[src/rtl/product_accumulator.sv]
// Sums LEN consecutive multiplier products into one W-bit result; out_valid rises the cycle after the LEN-th accept.
// Backpressure: in_ready only in ACCUM; the result is held in DONE until out_ready, with no new products taken.
module product_accumulator #(
  parameter int n   = 4,
  parameter int LEN = 4,
  parameter int G   = 4
) (
  input  logic             clk,
  input  logic             rst,
  input  logic             start,
  input  logic             in_valid,
  output logic             in_ready,
  input  logic [2*n-1:0]   prod,
  output logic [2*n+G-1:0] acc_out,
  output logic             out_valid,
  input  logic             out_ready,
  output logic             busy,
  output logic             overflow
);

  localparam int W  = 2*n + G;
  localparam int CW = $clog2(LEN + 1);
  localparam logic [CW-1:0] LAST = CW'(LEN - 1);

  typedef enum logic [1:0] {
    IDLE  = 2'd0,
    ACCUM = 2'd1,
    DONE  = 2'd2
  } state_t;

  state_t        state;
  state_t        state_nxt;
  logic [CW-1:0] count;
  logic          accept;
  logic          last_accept;
  logic [W:0]    sum;

  assign accept      = in_valid & in_ready;
  assign last_accept = accept & (count == LAST);
  // One extra bit on the adder captures the carry out of the W-bit accumulator.
  assign sum         = {1'b0, acc_out} + {{(G+1){1'b0}}, prod};

  always_ff @(posedge clk) begin
    if (rst) state <= IDLE;
    else     state <= state_nxt;
  end

  always_comb begin
    state_nxt = state;
    case (state)
      IDLE:    if (start)       state_nxt = ACCUM;
      ACCUM:   if (last_accept) state_nxt = DONE;
      DONE:    if (out_ready)   state_nxt = IDLE;
      default:                  state_nxt = IDLE;
    endcase
  end

  always_comb begin
    in_ready  = (state == ACCUM);
    out_valid = (state == DONE);
    busy      = (state != IDLE);
  end

  // acc_out and overflow keep the last result through IDLE until the next start.
  always_ff @(posedge clk) begin
    if (rst) begin
      acc_out  <= '0;
      count    <= '0;
      overflow <= 1'b0;
    end else if (state == IDLE && start) begin
      acc_out  <= '0;
      count    <= '0;
      overflow <= 1'b0;
    end else if (accept) begin
      acc_out  <= sum[W-1:0];
      count    <= count + CW'(1);
      overflow <= overflow | sum[W];
    end
  end

endmodule

[config.mk]
export PLATFORM = ihp-sg13g2
export DESIGN_NAME = product_accumulator
export DESIGN_NICKNAME = d
export VERILOG_FILES = /design/src/rtl/product_accumulator.sv
export SDC_FILE = /design/constraint.sdc
export NUM_CORES = 1
export LEC_CHECK = 0
export BUFFER_PORTS_ARGS = -buffer_cell sg13g2_buf_2
export CORE_MARGIN = 20
export CORE_UTILIZATION = 35
export CTS_BUF_LIST = sg13g2_buf_8
export CTS_CLUSTER_SIZE = 7
export DETAILED_ROUTE_END_ITERATION = 12
export PLACE_DENSITY = 0.67
export SLEW_MARGIN = 5
export SYNTH_ARGS = -nofsm -noshare
export SYNTH_HDL_FRONTEND = slang
export SYNTH_SLANG_ARGS = --single-unit
[constraint.sdc]
create_clock -name clk -period 1.4 [get_ports clk]
set_input_delay 0.21 -clock clk [delete_from_list [all_inputs] [get_ports clk]]
set_output_delay 0.21 -clock clk [all_outputs]
set_load 0.02 [all_outputs]
==> impl_metrics.ini, run 1 <==
[outcome]
status = finished, final reports clean

[drt]
wl_per_cell_um = 17.6
dr_total_vias = 1095
wl_um = 3830
initialDrtViolationCount = 47
drcViolationCount = 0
drt_pass1_iterations = 4
ant_nets = 0
vias_per_cell = 5.05

[cells_and_area]
n_antenna_cell = 0
drive_gt1_share_pct = 18.9
synthToLayoutAreaGrowth_pct = 30.2
finalNetCount = 229
fillers = 350

[die]
die_w_um = 118
ios = 29
fp.dieArea_um2 = 13800
coreArea_um2 = 5550
start_util_pct = 38.0
n_tap_cell = 0
die_h_um = 118
rows = 19

[critical_path]
critPathKind = reg2reg
crit_slowest_cell = dfrbpq_1
crit_family = multiplexers
cpPeakStageDelay_ns = 0.20
crit_buf_inv = 1
path_max_fanout = 4
start_kind = register
r2r-start = acc_out[2]
rrSetupSlack_ns = 0.09
endpoint_kind = register
critical_path_arrival_ns = 1.33
ff2ff_path_depth = 8
path_common_cell = mux2_1
cp_cell_sequence = or2_2, and2_1, a21oi_1, buf_1, o21ai_1, a22oi_1, mux2_1, mux2_1
worstPathRequired_ns = 1.42
r2r-end = acc_out[7]

[sta]
drv_fanout = 0
timing.fmax_mhz = 762
slew_headroom_pct = 86.3
period_needed_ns = 1.31
final_hold_viol_count = 0
worst_slack_ns = 0.0884
fin_crit_sh_pct = 93.7
holdWs_ns = 0.207
skew_ns = 0.00238
maxSlewViolCount = 0
finalSetupTns_ns = 0
worst_pin_slew_ns = 0.345
finalSetupViolCount = 0

[synthesis]
synthMostInstantiatedCell = nor2_1
synthCells = 148
yosysWarnings = 1
synth_xor_xnor_area_share_pct = 8.96
synth.area.top_cells = dfrbpq_1 (42%), nor2_1 (8.6%), xnor2_1 (4.8%)
synthSimpleGateAreaFrac_pct = 26.4
synth-seq-area-share_pct = 41.9
synth_seq_cells = 18
yosys.area.top_type = dfrbpq_1
synth_compound_area_share_pct = 14.9
synth_cell_types = 28
synthTopCellsByCount = nor2_1 (25), dfrbpq_1 (18), nand2_1 (13), inv_1 (12), a21oi_1 (11)
syn_area_per_cell_um2 = 14.2
synth_comb_area_leader = simple AND/OR/NAND/NOR gates
synth_ff_type = dfrbpq_1
muxShareOfSynthArea_pct = 2.58
yosys.area.top_type_share_pct = 41.9
syn_area_um2 = 2110

[grt]
grt_usage_pct = 3.94
antenna_found_initial = 0
grt_max_degree = 9
grt_pass1_vias = 1040
grt_pass1_wl_um = 6060
overflow = 0

[cts]
clockBufferDepth = 2
cts_root_buf = buf_8
cts_tree = done
insertion_delay_ns = 0.14
ctsHoldBuffers = 0
cts.sinks = 18
h-tree-depth = 2
clk_pin_slew_worst_paths_ns = 0.03
cts_buffers = 5

[placed_design]
hpwl_um = 3090
io_buffers = 28
place_ws_ns = -0.0425
finalWeightedCongestion = 0.482

[power]
ir_worst_vdd_uv = 2620
powerDensity_nw_per_um2 = 453
leakage_nw = 185

[flow_run]
cap_violations = 0

[worst_hold_path]
min_path_type = in2reg
hold_path.startpoint = rst
worstHoldPathCells = 2
holdPathEnd = state[0]
[worst max-delay path by stage]
| stage | end | cells after the start | startpoint | slack [ns] |
|---|---|---|---|---|
| finish | acc_out[7] | 8 | acc_out[2] | 0.09 |
| global route | acc_out[7] | 8 | acc_out[1] | -0.02 |
| CTS | acc_out[7] | 7 | acc_out[0] | 0.02 |
| detailed placement | acc_out[7] | 8 | prod[0] | -0.04 |
| global placement | acc_out[7] | 9 | prod[0] | -0.01 |
| floorplan | acc_out[7] | 7 | acc_out[0] | -0.02 |
[stage by stage]
step / total power, W / instance area [um2] / cells / util [%]
floorplan: 0.000790 / 2240 / 165 / -
global placement: 0.000833 / 2580 / 207 / 46.5
global route: 0.00128 / 2740 / 217 / 49.4
detailed placement: 0.000835 / 2580 / 207 / 46.5
finish: 0.00124 / 2740 / 217 / 49.4
CTS: 0.00125 / 2720 / 215 / 48.9
[what timing repair did]
action,in CTS,in global routing
setup endpoints to repair,0,7
setup buffers,0,2
resized for setup,0,1
[sequential cells by signal, indices dropped and copies added (netlist names)]
signal / count
overflow: 1
state: 2
count: 3
acc_out: 12
[power breakdown]
group	switching [W]	internal (W)
Combinational	0.0000649	0.0000474
Clock	0.000142	0.000269
Sequential	0.00000774	0.000711
Total	0.000215	0.00103
[layer usage]
layer | GRT usage, % | wire length, um | vias up
Metal1 | - | - | 630
Metal2 | 10.7 | 2280 | 453
Metal3 | 5.70 | 1460 | 12
Metal4 | 0 | 93 | 0
Metal5 | 0 | 0 | -
[worst reg2reg max path: cells and delay by family (launching register included)]
kind                   cells  stage delay [ns]
multiplexers               2             0.31
AO/OA/AOI/OAI              3             0.29
AND/OR/NAND/NOR            2             0.27
buffers and inverters      1             0.13
flip-flops                 1             0.20
[kinds of logic (layout without fill, tap and decap cells)]
kind of cell | after synthesis | in the layout
muxes | 3 | 3
DFF | 18 | 18
AOI/OAI and AO/OA | 31 | 31
other | 1 | 18
and+or+nand+nor | 66 | 66
xor gates and xnor gates | 13 | 13
buffers and inverters | 16 | 68
[layout by cell type (no fill, tap or decap)]
master    synthesis  layout
a21o_1            2       2
a21oi_1          11      11
a21oi_2           1       1
a221oi_1          2       2
a22oi_1           5       5
and2_1            3       3
buf_1             1      19
buf_2             2      29
buf_8             0       5
dfrbpq_1         18      16
dfrbpq_2          0       2
inv_1            12      15
mux2_1            3       3
nand2_1          13      13
nand2b_1          4       4
nand3_1           3       3
nand3b_1          2       2
nand4_1           1       1
nor2_1           25      25
nor2b_1           2       1
nor2b_2           0       1
nor3_1            4       4
nor4_1            3       2
nor4_2            0       1
o21ai_1          10      10
or2_1             2       2
or2_2             2       2
or3_1             2       2
tiehi             1      18
xnor2_1           7       7
xor2_1            6       6
[cell type report]
| type | instances | area, um2 | area share [%] |
|---|---|---|---|
| timing repair buffer | 48 | 401 | 14.6 |
| multi-input combinational | 113 | 1130 | 41.1 |
| clock buffer | 5 | 118 | 4.30 |
| clock inverter | 3 | 16.3 | 0.595 |
| tie | 18 | 131 | 4.76 |
| inverter | 12 | 65.3 | 2.38 |
| sequential | 18 | 885 | 32.3 |
No activity file was read; power rests on OpenSTA's default activity.
==> inputs of run 2 (changes only) <==
GPL_TIMING_DRIVEN = 0   (was default)
==> impl_metrics.ini, run 2 (synthesis results as in run 1) <==
[sta]
timing.fmax_mhz = 717
rsz0062_at_grt = true
finalSetupTns_ns = 0
worst_pin_slew_ns = 0.199
maxSlewViolCount = 0
skew_ns = 0.00169
fin_crit_sh_pct = 99.6
finalSetupViolCount = 0
final_hold_viol_count = 0
slew_headroom_pct = 92.1
period_needed_ns = 1.39
drv_fanout = 0

[placed_design]
numPlacedInstances = 197
place_area_um2 = 2520
hpwl_um = 2940
finalWeightedCongestion = 0.483
io_buffers = 28

[cts]
cts_root_buf = buf_8
cts_tree = done
cts.sinks = 18
clk_pin_slew_worst_paths_ns = 0.03
clockBufferDepth = 2
h-tree-depth = 2
cts_buffers = 5
insertion_delay_ns = 0.14

[cells_and_area]
final_area_um2 = 2780
fillers = 344
synthToLayoutAreaGrowth_pct = 31.8
drive_gt1_share_pct = 23.3
finalNetCount = 227
layout_commonest_cell = buf_2
multi_input_area_um2 = 1140
final_cells = 215
regArea_um2 = 885
top_regs = acc_out: 12 flops, count: 3 flops, state: 2 flops
final_cell_mix = buf_2 (33), nor2_1 (25), tiehi (18), dfrbpq_1 (16), inv_1 (15)
max_flop_register = acc_out
n_antenna_cell = 0
largest_register_ffs = 12

[grt]
antenna_found_initial = 0
grt_max_degree = 9
grt_usage_pct = 4.13
overflow = 0
grt_pass1_wl_um = 6220
grt_pass1_vias = 1076

[power]
power_frac_seq_pct = 57.5
powerDensity_nw_per_um2 = 450
combPwrFrac_pct = 9.3
internal_power_w = 0.00103
leakage_nw = 185
switchingPower_w = 0.000219
clock_power_share_pct = 33.1
switching_share_pct = 17.5
ir_worst_vdd_uv = 2860

[critical_path]
rrSetupSlack_ns = 0.006
endpoint_kind = register
cpPeakStageDelay_ns = 0.19
cp_cell_sequence = a22oi_1, o21ai_1, buf_2, buf_8, nand2_2, a221oi_1, a22oi_1, mux2_1, mux2_1
ff2ff_path_depth = 9
crit_buf_inv = 2
r2r-start = acc_out[0]
worstPathRequired_ns = 1.42
crit_slowest_cell = dfrbpq_2
critical_path_arrival_ns = 1.42
crit_family = compound AO/OA/AOI/OAI gates
path_max_fanout = 4
start_kind = register
r2r-end = acc_out[7]
critPathKind = reg2reg

[worst_hold_path]
holdPathEnd = state[0]
hold_path.startpoint = rst
min_path_type = in2reg
worstHoldPathCells = 2

[flow_run]
cap_violations = 0

[die]
start_util_pct = 38.0
ios = 29
n_tap_cell = 0
die_w_um = 118
rows = 19
die_h_um = 118
fp.dieArea_um2 = 13800
coreArea_um2 = 5550

[outcome]
status = finished, final reports clean

[drt]
wl_um = 3950
dr_total_vias = 1105
drt_pass1_iterations = 4
vias_per_cell = 5.14
drcViolationCount = 0
initialDrtViolationCount = 71
wl_per_cell_um = 18.4
ant_nets = 0
run 2: power groups by stage:
stage               logic (W)  clock network, W  registers (W)
floorplan           0.0000629                 0       0.000727
global placement     0.000104                 0       0.000725
detailed placement   0.000108                 0       0.000725
CTS                  0.000110          0.000427       0.000719
global route         0.000130          0.000447       0.000720
finish               0.000116          0.000414       0.000719
run 2: repair_timing:
| action | in CTS | in global routing |
|---|---|---|
| setup endpoints to repair | 7 | 6 |
| resized for setup | 1 | 7 |
| pin swaps | 2 | 9 |
| setup buffers | 3 | 7 |
| hold buffers | 0 | 0 |
| gates cloned | 0 | 0 |
run 2: layout make-up:
cell class | instances | share of cell area [%]
sequential | 18 | 31.9
buffer | 4 | 1.44
inverter | 12 | 2.35
clock buffer | 5 | 4.25
clock inverter | 3 | 0.588
timing repair buffer | 42 | 13.6
tie | 18 | 4.71
multi-input combinational | 113 | 41.2
run 2: stage by stage:
stage | utilization [%] | power, W | hold WS (ns) | setup slack [ns]
2_1_floorplan | - | 0.000790 | 0.266 | -0.0249
3_3_place_gp | 44.9 | 0.000829 | 0.277 | -0.285
3_5_place_dp | 45.4 | 0.000833 | 0.282 | -0.289
4_1_cts | 48.3 | 0.00126 | 0.196 | 0.00901
5_1_grt | 50.0 | 0.00130 | 0.197 | -0.0960
6_report | 50.0 | 0.00125 | 0.203 | 0.00605
run 2: routing by layer:
metal   part of all wire, %  wire length, um  vias to the layer above  global-route usage (%)
Metal1                    -                -                      626                       -
Metal4                  2.1               84                        0                       0
Metal5                    0                0                        -                       0
Metal2                   58             2290                      461                    11.0
Metal3                   40             1570                       18                    6.16
run 2: worst max-delay path by stage:
stage                    start           to  slack, ns  cells past startpoint
floorplan           acc_out[0]   acc_out[7]      -0.02                      7
global placement       prod[0]  acc_out[10]      -0.29                      9
detailed placement     prod[1]  acc_out[10]      -0.29                      9
CTS                 acc_out[0]  acc_out[10]      0.009                      9
global route        acc_out[0]   acc_out[7]       -0.1                      9
finish              acc_out[0]   acc_out[7]      0.006                      9
==> inputs of run 3 (changes only) <==
ABC_AREA = 1   (was default)
CTS_CLUSTER_SIZE = default   (was 7)
PLACE_DENSITY = default   (was 0.67)
PLACE_DENSITY_LB_ADDON = 0.15   (was default)
==> impl_metrics.ini, run 3 <==
[power]
leakage_nw = 166
powerDensity_nw_per_um2 = 504
ir_worst_vdd_uv = 5360

[sta]
slew_headroom_pct = 92.8
worst_slack_ns = 0.150
drv_fanout = 0
worst_pin_slew_ns = 0.181
timing.fmax_mhz = 800
final_hold_viol_count = 0
fin_crit_sh_pct = 89.3
finalSetupViolCount = 0
period_needed_ns = 1.25
skew_ns = 0.00247
maxSlewViolCount = 0

[synthesis]
synth_seq_cells = 18
muxShareOfSynthArea_pct = 0
yosysWarnings = 1
synthMostInstantiatedCell = nand2_1
synth_xor_xnor_area_share_pct = 6.79
synth.area.top_cells = dfrbpq_1 (46%), nand2_1 (7.9%), a21oi_1 (6.6%)
syn_area_per_cell_um2 = 14.2
synthTopCellsByCount = nand2_1 (21), dfrbpq_1 (18), inv_1 (15), a21oi_1 (14), nor2_1 (14)
synth-seq-area-share_pct = 45.8
synth_compound_area_share_pct = 10.4
synth_cell_types = 24
syn_area_um2 = 1930
synthSimpleGateAreaFrac_pct = 30.4
yosys.area.top_type_share_pct = 45.8
synth_comb_area_leader = simple AND/OR/NAND/NOR gates
synthCells = 136
yosys.area.top_type = dfrbpq_1
synth_ff_type = dfrbpq_1

[grt]
grt_usage_pct = 4.29
grt_pass1_vias = 993
overflow = 0
grt_pass1_wl_um = 5920
grt_max_degree = 9
antenna_found_initial = 0

[die]
die_h_um = 114
rows = 18
start_util_pct = 38.3
coreArea_um2 = 5030
ios = 29
die_w_um = 114
n_tap_cell = 0
fp.dieArea_um2 = 13000

[cells_and_area]
max_flop_register = acc_out
regArea_um2 = 885
final_cell_mix = buf_2 (28), nand2_1 (21), tiehi (18), inv_1 (17), dfrbpq_1 (16)
multi_input_area_um2 = 927
synthToLayoutAreaGrowth_pct = 32.3
finalNetCount = 215
fillers = 309
top_regs = acc_out: 12 flops, count: 3 flops, state: 2 flops
drive_gt1_share_pct = 24.8
fin_util_pct = 50.6
n_antenna_cell = 0
largest_register_ffs = 12
layout_commonest_cell = buf_2

[critical_path]
crit_slowest_cell = dfrbpq_2
crit_family = simple AND/OR/NAND/NOR gates
cp_cell_sequence = nor2_2, o21ai_1, nand2_1, nand2_2, nand2_2, nand2_2, nand2_2, nand2_2, nand3_1, nand2_2, nand3_1, nand2_1, nor2_2
path_common_cell = nand2_2
crit_buf_inv = 0
endpoint_kind = register
r2r-start = acc_out[1]
r2r-end = acc_out[9]
ff2ff_path_depth = 13
critical_path_arrival_ns = 1.28
start_kind = register
cpPeakStageDelay_ns = 0.20
worstPathRequired_ns = 1.43
rrSetupSlack_ns = 0.15
critPathKind = reg2reg
path_max_fanout = 5

[drt]
wl_um = 3680
wl_per_cell_um = 18.2
vias_per_cell = 4.79
wl_metal2_um = 2140
ant_nets = 0
metal3_wirelength_um = 1520
drt_pass1_iterations = 4
initialDrtViolationCount = 59
dr_total_vias = 968
dr_wl_metal4_um = 18
drcViolationCount = 0

[cts]
clk_pin_slew_worst_paths_ns = 0.03
cts_tree = done
cts_buffers = 5
cts.sinks = 18
h-tree-depth = 2
cts_root_buf = buf_8
ctsHoldBuffers = 0
clockBufferDepth = 2
insertion_delay_ns = 0.14

[placed_design]
place_ws_ns = -0.0235
finalWeightedCongestion = 0.514
hpwl_um = 2910
io_buffers = 28

[worst_hold_path]
worstHoldPathCells = 2
hold_path.startpoint = rst
min_path_type = in2reg
holdPathEnd = state[0]

[outcome]
status = finished, final reports clean

[flow_run]
cap_violations = 0
run 3: cell count changes in the layout (fill, tap and decap cells not counted), sizes merged, moves of 3 or more:
cell	change
nor2	-8
xnor2	-3
nor2b	+3
mux2	-3
or2	-3
a22oi	-5
inv	+3
nand2	+16
run 3: cell type report:
| cell class | instances | share of cell area, % |
|---|---|---|
| plain buffers | 2 | 1.21 |
| multi-input cells | 99 | 36.4 |
| inverters | 16 | 3.49 |
| flip-flops and latches | 18 | 34.8 |
| clock inverters | 2 | 0.427 |
| tie cells | 18 | 5.13 |
| repair buffers | 42 | 14.0 |
| clock buffers | 5 | 4.63 |
run 3: how the worst max path moves through the flow:
stage | depth (start not counted) | slack [ns] | from | end
3_3_place_gp | 15 | 0.006 | prod[0] | acc_out[9]
5_1_grt | 13 | -0.004 | acc_out[1] | acc_out[9]
2_1_floorplan | 14 | 0.14 | acc_out[0] | acc_out[9]
4_1_cts | 14 | 0.03 | acc_out[0] | acc_out[8]
6_report | 13 | 0.15 | acc_out[1] | acc_out[9]
3_5_place_dp | 15 | -0.02 | prod[0] | acc_out[8]
run 3: stage by stage:
step / cells / power [W] / cell area (um2) / setup TNS, ns / hold WS [ns]
after floorplan: 153 / 0.000822 / 2050 / 0 / 0.266
after global placement: 181 / 0.000863 / 2300 / 0 / 0.288
after CTS: 190 / 0.00129 / 2450 / 0 / 0.194
after detailed placement: 183 / 0.000871 / 2320 / -0.0709 / 0.289
after global routing: 202 / 0.00134 / 2550 / -0.00389 / 0.193
final: 202 / 0.00128 / 2550 / 0 / 0.204
run 3: cell families after synthesis:
kind of cell / Yosys count
XOR/XNOR: 9
other: 1
flip-flops: 18
buffers and inverters: 18
AO/OA/AOI/OAI: 22
AND/OR/NAND/NOR: 68
run 3: layer usage:
| metal | part of all wire [%] | track usage, % |
|---|---|---|
| Metal3 | 41 | 6.73 |
| Metal2 | 58 | 11.0 |
| Metal5 | 0 | 0 |
| Metal4 | 0.49 | 0 |
run 3: power breakdown:
part	total (W)	switching [W]	internal (W)
sequential	0.000728	0.00000850	0.000719
clock	0.000414	0.000146	0.000267
combinational	0.000143	0.0000848	0.0000584
total	0.00128	0.000240	0.00104
run 3: timing repair:
item,in CTS,in global routing
setup buffers,0,12
gates resized for setup,0,3
setup endpoints to repair,0,6
